`config.mk`:
```
export PLATFORM = asap7
export DESIGN_NAME = fracn_mmd_ctrl_flat
export DESIGN_NICKNAME = d
export VERILOG_FILES = /design/src/rtl/fracn_mmd_ctrl_if.sv /design/src/rtl/fracn_mmd_ctrl.sv /design/src/flat_wrapper.sv
export SDC_FILE = /design/constraint.sdc
export NUM_CORES = 1
export LEC_CHECK = 0
export ABC_AREA = 1
export BUFFER_PORTS_ARGS = -buffer_cell BUFx2_ASAP7_75t_R
export CAP_MARGIN = 5
export CORE_UTILIZATION = 55
export CORNER = TC
export CTS_CLUSTER_DIAMETER = 50
export DETAILED_ROUTE_END_ITERATION = 10
export PLACE_DENSITY = 0.9
export SETUP_SLACK_MARGIN = 40.0
export SLEW_MARGIN = 20
export SYNTH_ARGS = -nofsm -noshare
export SYNTH_HDL_FRONTEND = slang
export SYNTH_SLANG_ARGS = --single-unit
```
`constraint.sdc`:
```
# times in ps, capacitances in fF
create_clock -name clk -period 270 [get_ports clk]
set_clock_uncertainty 15 [all_clocks]
set_input_delay 27 -clock clk [delete_from_list [all_inputs] [get_ports clk]]
set_output_delay 27 -clock clk [all_outputs]
set_load 2 [all_outputs]
```
`src/rtl/fracn_mmd_ctrl_if.sv`:
```
// Control/status bundle between the DSM/PFD side and the frac-N MMD controller.
// master = stimulus/DSM side, slave = the divider controller.
interface fracn_mmd_ctrl_if #(
  parameter int N_W = 8
);
  logic           en;
  logic [N_W-1:0] n_int;
  logic           frac_bit;
  logic           tc;
  logic           div_out;
  logic           mod_sel;
  logic           clamp_err;

  modport master (
    output en, n_int, frac_bit,
    input  tc, div_out, mod_sel, clamp_err
  );

  modport slave (
    input  en, n_int, frac_bit,
    output tc, div_out, mod_sel, clamp_err
  );
endinterface

```
`src/rtl/fracn_mmd_ctrl.sv`:
```
// Multi-modulus divider controller: divides clk by n_int or n_int+1 per period.
// Optional 50% duty feedback clock selected by FRACN_MMD_DUTY50_EN.
module fracn_mmd_ctrl #(
  parameter int N_W   = 8,
  parameter int N_MIN = 4
) (
  input  logic                 clk,
  input  logic                 rst,
  fracn_mmd_ctrl_if.slave      bus
);

  localparam logic [N_W-1:0] NMinV = N_W'(N_MIN);
  localparam logic [N_W-1:0] OneV  = N_W'(1);

  logic [N_W-1:0] cnt_q, cnt_d;
  logic           tc_q, tc_d;
  logic           mod_sel_q, mod_sel_d;
  logic           clamp_q, clamp_d;

  logic           below_min;
  logic [N_W-1:0] n_eff;
  logic [N_W-1:0] reload;

  // n_eff >= N_MIN >= 1, so n_eff-1+frac_bit never wraps and tops out at 2^N_W-1.
  assign below_min = (bus.n_int < NMinV);
  assign n_eff     = below_min ? NMinV : bus.n_int;
  assign reload    = (n_eff - OneV) + {{(N_W-1){1'b0}}, bus.frac_bit};

`ifdef FRACN_MMD_DUTY50_EN
  logic [N_W-1:0] thresh_q, thresh_d;
  logic [N_W-1:0] half_per;
  logic           div_q, div_d;

  // floor(P/2) without forming the N_W+1 bit period explicitly.
  assign half_per = {1'b0, n_eff[N_W-1:1]} + {{(N_W-1){1'b0}}, n_eff[0] & bus.frac_bit};
`endif

  always_comb begin
    cnt_d     = cnt_q;
    tc_d      = tc_q;
    mod_sel_d = mod_sel_q;
    clamp_d   = clamp_q;
`ifdef FRACN_MMD_DUTY50_EN
    thresh_d  = thresh_q;
    div_d     = div_q;
`endif
    if (!bus.en) begin
      cnt_d = '0;
      tc_d  = 1'b0;
`ifdef FRACN_MMD_DUTY50_EN
      div_d = 1'b0;
`endif
    end else if (cnt_q == '0) begin
      cnt_d     = reload;
      tc_d      = 1'b1;
      mod_sel_d = bus.frac_bit;
      clamp_d   = clamp_q | below_min;
`ifdef FRACN_MMD_DUTY50_EN
      thresh_d  = half_per;
      div_d     = 1'b1;
`endif
    end else begin
      cnt_d = cnt_q - OneV;
      tc_d  = 1'b0;
`ifdef FRACN_MMD_DUTY50_EN
      // High while the remaining count is still in the upper ceil(P/2) slots.
      div_d = (cnt_q - OneV) >= thresh_q;
`endif
    end
  end

  always_ff @(posedge clk or posedge rst) begin
    if (rst) begin
      cnt_q     <= '0;
      tc_q      <= 1'b0;
      mod_sel_q <= 1'b0;
      clamp_q   <= 1'b0;
`ifdef FRACN_MMD_DUTY50_EN
      thresh_q  <= '0;
      div_q     <= 1'b0;
`endif
    end else begin
      cnt_q     <= cnt_d;
      tc_q      <= tc_d;
      mod_sel_q <= mod_sel_d;
      clamp_q   <= clamp_d;
`ifdef FRACN_MMD_DUTY50_EN
      thresh_q  <= thresh_d;
      div_q     <= div_d;
`endif
    end
  end

  assign bus.tc        = tc_q;
  assign bus.mod_sel   = mod_sel_q;
  assign bus.clamp_err = clamp_q;
`ifdef FRACN_MMD_DUTY50_EN
  assign bus.div_out   = div_q;
`else
  assign bus.div_out   = tc_q;
`endif

endmodule

```
`src/flat_wrapper.sv`:
```
// flat-port wrapper written by rule: the top's interface ports become plain ports
module fracn_mmd_ctrl_flat 
#(
  parameter int N_W   = 8,
  parameter int N_MIN = 4
)
  (clk, rst, bus_en, bus_n_int, bus_frac_bit, bus_tc, bus_div_out, bus_mod_sel, bus_clamp_err);
  fracn_mmd_ctrl_if #(.N_W(N_W)) bus_i ();
  input  logic clk;
  input  logic rst;
  input wire logic [$bits(bus_i.en)-1:0] bus_en;
  input wire logic [$bits(bus_i.n_int)-1:0] bus_n_int;
  input wire logic [$bits(bus_i.frac_bit)-1:0] bus_frac_bit;
  output wire logic [$bits(bus_i.tc)-1:0] bus_tc;
  output wire logic [$bits(bus_i.div_out)-1:0] bus_div_out;
  output wire logic [$bits(bus_i.mod_sel)-1:0] bus_mod_sel;
  output wire logic [$bits(bus_i.clamp_err)-1:0] bus_clamp_err;
  assign bus_i.en = bus_en;
  assign bus_i.n_int = bus_n_int;
  assign bus_i.frac_bit = bus_frac_bit;
  assign bus_tc = bus_i.tc;
  assign bus_div_out = bus_i.div_out;
  assign bus_mod_sel = bus_i.mod_sel;
  assign bus_clamp_err = bus_i.clamp_err;
  fracn_mmd_ctrl #(.N_W(N_W), .N_MIN(N_MIN)) u_core (.clk(clk), .rst(rst), .bus(bus_i));
endmodule
```
* Word-level counts from Yosys, hierarchy flattened *
Cells that the tools add are included.

cells by class
  add/subtract/negate cells = 3
  $lt $le $gt $ge = 1
  muxes and demuxes = 5
  bitwise logic cells = 1
  reduce and logical (&&, ||, !) cells = 2

operator list
  kind                                                                           count
  8-bit 2-to-1 mux                                                               3
  8-bit by 1-bit subtractor with 8-bit output (second input constant)            2
  8-bit by 1-bit adder with 8-bit output                                         1
  8-bit logical NOT                                                              1
  8-bit by 3-bit less-than comparator with 1-bit output (second input constant)  1
  1-bit 2-to-1 mux                                                               2
  2-bit AND reduction                                                            1
  1-bit OR                                                                       1

storage, ports and cells
  register bits after elaboration = 11
  bits of input ports = 12
  output and inout bits = 4

* Depth between registers and ports, before layout *
Gate-level depths: netlist (run 1).

  word-level depth = 6
  depth in mapped cells = 8

* Worst setup path after synthesis (run 1) *
Ideal clock, no wire load.

  path kind = register to register
  from = register u_core.cnt_q[0]
  to = register u_core.cnt_q[6]
  arrival = 210.8 ps
  data required time = 227.3 ps
  setup slack = 16.6 ps
  stages on the path, launching flop included = 6
  buffers on the path = 0
  cell sequence = DFFASRHQNx1 -> AND4x2 -> NAND3x2 -> NOR3x2 -> NAND2x1 -> OAI21x1

on the way
  cells in the longest elaborated chain, start to end = 3
  elaborated cells on any way between the ends = 4

RTL lines
  what                                                                              line                                        text
  start, declared                                                                   fracn_mmd_ctrl.sv:15                        logic [N_W-1:0] cnt_q, cnt_d;
  start signal, assigned                                                            fracn_mmd_ctrl.sv:83                        cnt_q <= cnt_d;
  8-bit by 1-bit subtractor with 8-bit output or 8-bit logical NOT (tied branches)  fracn_mmd_ctrl.sv:63, fracn_mmd_ctrl.sv:53
  8-bit 2-to-1 mux *                                                                fracn_mmd_ctrl.sv:53                        end else if (cnt_q == '0) begin
  8-bit 2-to-1 mux *                                                                fracn_mmd_ctrl.sv:47                        if (!bus.en) begin
  named net u_core.cnt_d[6]                                                         fracn_mmd_ctrl.sv:15

Mark *: on every way through the listed nets, which the timed path passes. The rest lies on a longest branch.
A chain may end at the register's enable or synchronous reset.

* Final worst setup path (run 1) *
  from = register u_core.cnt_q[4]
  to = register u_core.cnt_q[1]

on the way
  cells in the longest elaborated chain, start to end = 3

RTL lines
  what                       line
  8-bit logical NOT          fracn_mmd_ctrl.sv:53
  8-bit 2-to-1 mux           fracn_mmd_ctrl.sv:53
  8-bit 2-to-1 mux           fracn_mmd_ctrl.sv:47
  named net u_core.cnt_d[1]  fracn_mmd_ctrl.sv:15

The timed path passes the listed nets, and every way through them passes these cells.

==> run metrics, run 1 <==
Placed Area=14.8 um^2; CP Data Arrival Time=229 ps; sequential fraction of the synthesis area=33.9%; Mapped Cells=88; drt total wl=193 um; Crit-path slowest cell=DFFASRHQNx1; DP HPWL=162 um; TritonCTS clock tree=built; Setup WS pre-CTS=22.5 ps; TritonCTS Buffers=3; FP Rows=17; ys async rst share=100%; top cell type's share of synthesized area=33.9%; Hold Path Sink=u_core.cnt_q[3]$_DFF_PP0_; Logic pwr share=60.9%; r2r startpoint=u_core.cnt_q[4]$_DFF_PP0_; R2R Setup Slk=47 ps; core area=21.6 um^2; clk slew on worst S/H paths=20 ps; post-synth cell types=27; Final nets=141; crit end category=register; DR vias=844; Die Height=6.73 um; clock net sink count=11; gr usage total=6.22%; synthesized area=12.3 um^2; CP Data Required Time=276 ps; worst relative slew slack=71.2%; Slew Viols, Final=0; ys flop type=DFFASRHQNx1; Clk pwr share=11.0%; Post-DRT Antenna Nets=0; grt total ovfl=0; Syn Area/Cell=0.140 um^2; final setup vio count=0; mean routed wirelength per cell=1.19 um; Area Overhead vs Synth=30.6%; number of H-tree levels=1; Largest stage delay, worst path=80 ps; leakage=10.4 nW; Worst Setup Start Kind=register; design area=16.1 um^2; RSZ-0062 raised after global routing=true; Die X=6.73 um; P_int=0.162 mW; M3 routed WL=103 um; Placer Congestion=0.502; fin crit period=223 ps; path type of the worst min-delay path=primary input to register; global-route wire length before repair=348 um; Vias/cell=5.21; Final WS setup=46.7 ps; Fin Setup TNS=0 ps; Synth area leader=DFFASRHQNx1; count leader, synth=INVx1; die area=45.3 um^2; cell depth of the worst hold path=3; crit path kind=register to register; Sw Share=42.2%; R2R Path End=u_core.cnt_q[1]$_DFF_PP0_; Post-route DRC=0; register share of total power=28.1%; WL M4=15 um; synth top area cells=DFFASRHQNx1 (34%), OAI21x1 (7.6%), NAND2x1 (6.4%); layout cell share with drive strength beyond 1=39.8%; largest net degree at the start of global routing=12; final hold viol count=0; top achievable clock speed=4480 MHz; pwr dens=17,400 nW/um^2; Pre-antenna DRT Iters=2; R2R depth=4; CP max FO=5; synthesis warning total=1; M2 wire length=63 um; clock buffer depth=2; fin util=74.4%; Final Cycle Share=82.7%; maximum vdd drop=0.00672 V; Net Switching=0.118 mW; outcome=finished clean; Port Buffers=15; commonest cells in the netlist=INVx1 (14), DFFASRHQNx1 (11), NAND2x1 (9); Initial Utilization=57.0%; CTS Root Cell=BUFx2; IO Pins=16; #FFs+latches synth=11; Least-Margin Pin Slew=92.3 ps; starting DRC count in detailed routing=9; vias in the first global route=869; Max Cap Viol=0; Worst-Skew Late Latency=40 ps; CP cell instances=NAND3x2, NOR3x2, BUFx3, AOI211x1; number of diodes=0; Worst Hold Launch=bus_n_int[3]; CTS resizes=0; Power Total=0.280 mW
[critical path, delay by kind of cell, from the launching register on]
| kind | cells | cell delay (ps) |
|---|---|---|
| buffers and inverters | 1 | 29 |
| DFF | 1 | 80 |
| AOI/OAI and AO/OA | 1 | 15 |
| and+or+nand+nor | 2 | 64 |
[layer usage]
metal	vias to the layer above	part of all wire, %	GRT usage, %
M7	-	0	0
M6	0	0	0
M5	0	5.2	3.38
M4	12	7.8	1.85
M3	47	53	13.6
M2	443	33	11.5
M1	342	-	-
[layout by cell type, fill, tap and decap left out]
cell type and n:
OR2x4 1, OR3x1 2, NAND2x1 8, TIEHIx1 11, AND4x1 1, AOI211x1 1
INVx2 1, XNOR2x2 2, OAI21x1 8, AOI22x1 1, NOR2x1 8, AO21x1 2
AND3x1 1, OA21x2 2, AOI21x1 5, NOR3x2 1, XOR2x2 3, NAND3x1 2
AND4x2 1, NOR2x2 2, DFFASRHQNx1 11, INVx1 14, NAND3x2 2, AND2x2 2
NAND2x2 2, BUFx3 6, BUFx2 26, XOR2x1 2
[how the worst max path moves through the flow]
| stage | endpoint | startpoint | cells past startpoint |
|---|---|---|---|
| global placement | u_core.cnt_q[6]$_DFF_PP0_ | u_core.cnt_q[1]$_DFF_PP0_ | 5 |
| finish | u_core.cnt_q[1]$_DFF_PP0_ | u_core.cnt_q[4]$_DFF_PP0_ | 4 |
| CTS | u_core.cnt_q[4]$_DFF_PP0_ | u_core.cnt_q[0]$_DFF_PP0_ | 6 |
| detailed placement | u_core.cnt_q[6]$_DFF_PP0_ | u_core.cnt_q[1]$_DFF_PP0_ | 5 |
| global route | u_core.cnt_q[4]$_DFF_PP0_ | u_core.cnt_q[0]$_DFF_PP0_ | 6 |
| floorplan | u_core.cnt_q[4]$_DFF_PP0_ | u_core.cnt_q[0]$_DFF_PP0_ | 6 |
[power by group through the flow]
stage	registers (mW)	logic [mW]	clock network (mW)
after detailed placement	0.0819	0.147	0
after global placement	0.0808	0.144	0
after global routing	0.0797	0.178	0.0323
after CTS	0.0786	0.169	0.0311
final	0.0785	0.170	0.0308
after floorplan	0.0814	0.126	0
[stage by stage]
| step | hold slack, ps | instances |
|---|---|---|
| 2_1_floorplan | 13.6 | 98 |
| 3_3_place_gp | 34.0 | 146 |
| 3_5_place_dp | 35.2 | 146 |
| 4_1_cts | 1.75 | 161 |
| 5_1_grt | 1.41 | 162 |
| 6_report | 2.58 | 162 |
[registers in the layout, indices dropped and copies added (netlist names)]
signal,cells
u_core.cnt_q,8
u_core.bus.clamp_err,1
u_core.bus.div_out,1
u_core.bus.mod_sel,1
[cell families after synthesis]
logic type / share of synthesized area [%]
AO/OA/AOI/OAI: 18.0
XOR/XNOR: 9.37
other: 0.356
AND/OR/NAND/NOR: 31.7
buffers and inverters: 6.64
flip-flops: 33.9
[timing repair]
action,4_1_cts,5_1_grt
pin swaps,2,1
hold endpoints to repair,17,0
setup endpoints to repair,8,7
setup buffers,4,1
hold buffers,7,0
[area by class of cell]
| cell class | count | area, um^2 |
|---|---|---|
| well taps | 34 | 0.991 |
| repair buffers | 28 | 2.13 |
| inverters | 15 | 0.671 |
| tie cells | 11 | 0.481 |
| clock buffers | 4 | 0.292 |
| multi-input cells | 59 | 7.32 |
| flip-flops and latches | 11 | 4.17 |
| fillers | 115 | 5.51 |
No activity file was read; power rests on OpenSTA's default activity.
==> run 2, diff against run 1 <==
--- a/config.mk
+++ b/config.mk
@@ -5,14 +5,14 @@
 export SDC_FILE = /design/constraint.sdc
 export NUM_CORES = 1
 export LEC_CHECK = 0
-export ABC_AREA = 1
+export ABC_AREA = 0
 export BUFFER_PORTS_ARGS = -buffer_cell BUFx2_ASAP7_75t_R
 export CAP_MARGIN = 5
 export CORE_UTILIZATION = 55
 export CORNER = TC
 export CTS_CLUSTER_DIAMETER = 50
 export DETAILED_ROUTE_END_ITERATION = 10
-export PLACE_DENSITY = 0.9
+export PLACE_DENSITY = 0.91
 export SETUP_SLACK_MARGIN = 40.0
 export SLEW_MARGIN = 20
 export SYNTH_ARGS = -nofsm -noshare
==> constraint.sdc (replaced) <==
# times in ps, capacitances in fF
create_clock -name clk -period 220 [get_ports clk]
set_clock_uncertainty 15 [all_clocks]
set_input_delay 22 -clock clk [delete_from_list [all_inputs] [get_ports clk]]
set_output_delay 22 -clock clk [all_outputs]
set_load 2 [all_outputs]
==> run metrics, run 2 <==
outcome=finished, violations left; failing checks=negative hold slack, negative setup slack; die area=43.2 um^2; Fin Setup TNS=-43.1 ps; number of diodes=0; Port Buffers=15; leakage=11.9 nW; Worst-Skew Late Latency=39 ps; CP Data Arrival Time=239 ps; TritonCTS clock tree=built; vias in the first global route=901; crit end category=register; crit path kind=register to register; synthesized area=11.5 um^2; Sw Share=35.8%; design area=16.1 um^2; gr usage total=6.76%; post-synthesis simple-gate area fraction=22.2%; commonest cells in the netlist=DFFASRHQNx1 (11), INVx1 (10), OA21x2 (8); FP Rows=16; CP Data Required Time=229 ps; Pre-antenna DRT Iters=2; filler instances=93; CTS Root Cell=BUFx2; #FFs+latches synth=11; Max Cap Viol=0; Worst Setup Start Kind=register; max reg flops=8; Post-DRT Antenna Nets=0; most common cell after layout, fill and taps aside=BUFx2; Vias/cell=5.71; Final nets=142; TritonCTS Buffers=3; largest net degree at the start of global routing=12; DR vias=919; Least-Margin Pin Slew=87.1 ps; clk slew on worst S/H paths=20 ps; pwr dens=21,700 nW/um^2; Mapped Cells=81; top cell type's share of synthesized area=36.2%; Setup WS pre-CTS=-16.5 ps; XOR/XNOR Fraction of Synth Area=8.37%; sequential fraction of the synthesis area=36.2%; Area Overhead vs Synth=39.9%; maximum vdd drop=0.00917 V; Final WS setup=-9.64 ps; Final Cycle Share=104%; number of H-tree levels=1; CP max FO=6; clock net sink count=11; FF+latch area=4.17 um^2; RSZ-0062 raised after global routing=true; Placer Congestion=0.488; Multi-input gate area=6.69 um^2; area share of fa/ha/maj cells after synthesis=0%; Clk pwr share=10.5%; Initial Utilization=58.7%; Most flops, register=u_core.cnt_q; Die Height=6.57 um; Post-route DRC=0; final setup vio count=8; Fin Hold WS=-0.446 ps; Placed Area=15.1 um^2; layout cell share with drive strength beyond 1=53.5%; core area=19.6 um^2; Die X=6.57 um; Logic pwr share=63.4%; final hold viol count=3; most frequent cells in the layout=BUFx2 (22), BUFx3 (17), DFFASRHQNx1 (11), TIEHIx1 (11), INVx1 (10); synth top area cells=DFFASRHQNx1 (36%), OA21x2 (7.1%), XNOR2x2 (7.0%); fin crit period=230 ps; Slew Viols, Final=0; grt total ovfl=0; P_int=0.224 mW; ys flop type=DFFASRHQNx1; register share of total power=26.0%; R2R Setup Slk=-10 ps; mean routed wirelength per cell=1.34 um; worst relative slew slack=72.8%; DP HPWL=176 um; top achievable clock speed=4350 MHz; post-synth cell types=28; path type of the worst min-delay path=primary input to async pin; global-route wire length before repair=363 um; count leader, synth=DFFASRHQNx1; synthesis warning total=1; IO Pins=16; Net Switching=0.125 mW; ys async rst share=100%; Compound-Gate Fraction of Synth Area=27.1%; starting DRC count in detailed routing=12; Synth area leader=DFFASRHQNx1; drt total wl=215 um; largest family of logic cells by synthesized area=compound AO/OA/AOI/OAI gates; Syn Area/Cell=0.142 um^2; clock buffer depth=2
-- run 2: power groups by stage --
stage / Clock, mW / Combinational [mW] / Sequential, mW
floorplan: 0 / 0.141 / 0.0957
global placement: 0 / 0.197 / 0.0932
detailed placement: 0 / 0.201 / 0.0941
CTS: 0.0366 / 0.219 / 0.0908
global route: 0.0386 / 0.230 / 0.0916
finish: 0.0368 / 0.221 / 0.0908
-- run 2: final timing paths --
| check | from | endpoint | depth (start not counted) |
|---|---|---|---|
| max | u_core.cnt_q[3]$_DFF_PP0_ | u_core.cnt_q[6]$_DFF_PP0_ | 5 |
| min | rst | u_core.bus.div_out$_DFF_PP0_ | 3 |
| max reg2reg | u_core.cnt_q[3]$_DFF_PP0_ | u_core.cnt_q[6]$_DFF_PP0_ | 5 |
| min reg2reg | u_core.bus.clamp_err$_DFFE_PP0P_ | u_core.bus.clamp_err$_DFFE_PP0P_ | 2 |
| max in group asynchronous | rst | u_core.cnt_q[7]$_DFF_PP0_ | 3 |
| min in group clk | bus_n_int[7] | u_core.cnt_q[7]$_DFF_PP0_ | 3 |
-- run 2: cell families (layout without fill, tap and decap cells) --
group                     Yosys count  count (layout)
xor gates and xnor gates            6               6
buffers and inverters              13              51
AOI/OAI and AO/OA                  27              27
other                               1              11
and+or+nand+nor                    23              23
DFF                                11              11
-- run 2: critical path, cell delays in order, from the launching register on --
cell         delay (ps)
DFFASRHQNx1          64
AND5x2               47
BUFx6f               22
AND3x1               24
AO21x1               20
OA21x2               22
-- run 2: layout make-up --
class | instances | area share [%]
Timing Repair Buffer | 37 | 19.2
Clock buffer | 4 | 1.81
Tie cell | 11 | 2.99
Tap cell | 32 | 5.80
Multi-Input combinational cell | 56 | 41.6
Inverter | 10 | 2.72
Sequential cell | 11 | 25.9
-- run 2: timing repair --
| action | CTS | global route |
|---|---|---|
| pin swaps | 6 | 2 |
| gates resized for setup | 2 | 0 |
| hold buffers | 3 | 0 |
| endpoints found under the setup margin | 12 | 11 |
| setup buffers | 4 | 0 |
| hold endpoints to repair | 13 | 0 |
-- run 2: stage by stage --
stage                     std cells  utilization [%]  total power, mW
after floorplan                  91                -            0.237
after global placement          150             77.2            0.290
after detailed placement        150             77.2            0.295
after CTS                       161             82.1            0.347
after global routing            161             82.1            0.360
final                           161             82.1            0.349
-- run 2: layer usage --
metal	track usage, %	routed length, um	part of all wire [%]
M2	12.2	67	31
M7	0	0	0
M6	0	0	0
M5	3.85	11	5.1
M3	14.9	116	54
M4	1.88	20	9.3
==> run 3, diff against run 2 <==
==> constraint.sdc (replaced) <==
# times in ps, capacitances in fF
create_clock -name clk -period 220 [get_ports clk]
set_clock_uncertainty 15 [all_clocks]
set_input_delay 0 -clock clk [delete_from_list [all_inputs] [get_ports clk]]
set_output_delay 0 -clock clk [all_outputs]
set_load 2 [all_outputs]
==> run metrics, run 3 (synthesis results as in run 2) <==
R2R Path End=u_core.cnt_q[6]$_DFF_PP0_; CP Data Arrival Time=241 ps; Most flops, register=u_core.cnt_q; TritonCTS clock tree=built; CTS Root Cell=BUFx2; Worst-Skew Late Latency=40 ps; number of diodes=0; drt total wl=207 um; die area=43.2 um^2; top achievable clock speed=4330 MHz; global-route wire length before repair=352 um; CP max FO=6; max reg flops=8; Pre-antenna DRT Iters=4; path type of the worst min-delay path=primary input to register; most frequent cells in the layout=BUFx2 (35), DFFASRHQNx1 (11), TIEHIx1 (11), INVx1 (10); vias in the first global route=888; crit-path leading delay family=simple AND/OR/NAND/NOR gates; Placer Congestion=0.494; pwr dens=21,100 nW/um^2; RSZ-0062 raised after global routing=true; Vias/cell=5.55; crit end category=register; DR vias=910; r2r startpoint=u_core.cnt_q[4]$_DFF_PP0_; Final WS setup=-10.9 ps; most common cell after layout, fill and taps aside=BUFx2; design area=16.2 um^2; largest net degree at the start of global routing=12; grt total ovfl=0; Final Cycle Share=105%; Worst Hold Launch=bus_en; CP Data Required Time=230 ps; Area Overhead vs Synth=41.2%; IO Pins=16; Port Buffers=15; number of H-tree levels=1; final hold viol count=0; outcome=finished, violations left; Buffers & Inverters on Critical Path=1; Post-route DRC=0; Fin Setup TNS=-24.5 ps; cell depth of the worst hold path=3; Least-Margin Pin Slew=54.1 ps; Hold Path Sink=u_core.cnt_q[7]$_DFF_PP0_; maximum vdd drop=0.00900 V; Max Cap Viol=0; Die Height=6.57 um; FP Rows=16; starting DRC count in detailed routing=9; TritonCTS Buffers=3; worst relative slew slack=83.1%; Die X=6.57 um; layout cell share with drive strength beyond 1=55.3%; DP HPWL=169 um; final setup vio count=4; crit path kind=register to register; clock net sink count=11; core area=19.6 um^2; Slew Viols, Final=0; leakage=11.5 nW; Largest stage delay, worst path=64 ps; Post-DRT Antenna Nets=0; Placed Area=14.5 um^2; R2R depth=5; CP cell instances=AND5x2, BUFx6f, AND3x1, AO21x1, OA21x2; Crit-path slowest cell=DFFASRHQNx1; Final nets=145; clk slew on worst S/H paths=19 ps; gr usage total=6.56%; fin crit period=231 ps; Power Total=0.342 mW; failing checks=negative setup slack; clock buffer depth=2; Worst Setup Start Kind=register; Initial Utilization=58.7%; mean routed wirelength per cell=1.26 um; R2R Setup Slk=-11 ps
[run 3: through the flow]
step	hold slack (ps)	instances	util, %	worst slack (ps)
3_5_place_dp	7.58	143	74.0	-11.4
3_3_place_gp	6.52	143	74.0	-3.03
4_1_cts	0.225	163	81.8	-11.2
5_1_grt	3.40	164	82.9	-16.3
6_report	1.16	164	82.9	-10.9
2_1_floorplan	-13.4	91	-	-20.3
[run 3: repair_timing]
| item | 4_1_cts | 5_1_grt |
|---|---|---|
| pin swaps | 7 | 5 |
| setup endpoints to repair | 11 | 11 |
| setup buffers | 1 | 0 |
| hold buffers | 15 | 1 |
| resized for setup | 1 | 1 |
| hold endpoints to repair | 22 | 1 |
[run 3: area by class of cell]
cell class | instances | area (um^2)
timing repair buffer | 40 | 3.11
multi-input combinational | 56 | 6.82
sequential | 11 | 4.17
fill | 77 | 3.35
inverter | 10 | 0.437
tap | 32 | 0.933
clock buffer | 4 | 0.292
tie | 11 | 0.481
[run 3: worst max path at each step]
| stage | from | end | slack (ps) | cells after the start |
|---|---|---|---|---|
| floorplan | u_core.cnt_q[3]$_DFF_PP0_ | u_core.cnt_q[7]$_DFF_PP0_ | -20 | 4 |
| global placement | u_core.cnt_q[3]$_DFF_PP0_ | u_core.cnt_q[7]$_DFF_PP0_ | -3 | 4 |
| detailed placement | u_core.cnt_q[4]$_DFF_PP0_ | u_core.cnt_q[7]$_DFF_PP0_ | -11 | 4 |
| CTS | u_core.cnt_q[0]$_DFF_PP0_ | u_core.cnt_q[6]$_DFF_PP0_ | -11 | 5 |
| global route | u_core.cnt_q[4]$_DFF_PP0_ | u_core.cnt_q[6]$_DFF_PP0_ | -16 | 5 |
| finish | u_core.cnt_q[4]$_DFF_PP0_ | u_core.cnt_q[6]$_DFF_PP0_ | -11 | 5 |
[run 3: worst reg2reg max path, delay by kind of cell, from the launching register on]
family | cells | stage delay [ps]
AO/OA/AOI/OAI | 2 | 43
AND/OR/NAND/NOR | 2 | 72
flip-flops | 1 | 64
buffers and inverters | 1 | 23
[run 3: report_power, final]
group          switching, mW  internal [mW]  total [mW]
logic                 0.0930          0.121       0.214
clock network         0.0184         0.0184      0.0368
registers             0.0127         0.0790      0.0917
total                  0.124          0.218       0.342
[run 3: routing by layer]
metal  up-vias  share of wire [%]  track usage, %  routed length (um)
M1         375                  -               -                   -
M2         468                 31            12.4                  65
M3          57                 50            14.0                 103
M4          10                 14            1.88                  28
M5           0                4.3            3.65                   9
M6           0                  0               0                   0
M7           -                  0               0                   0
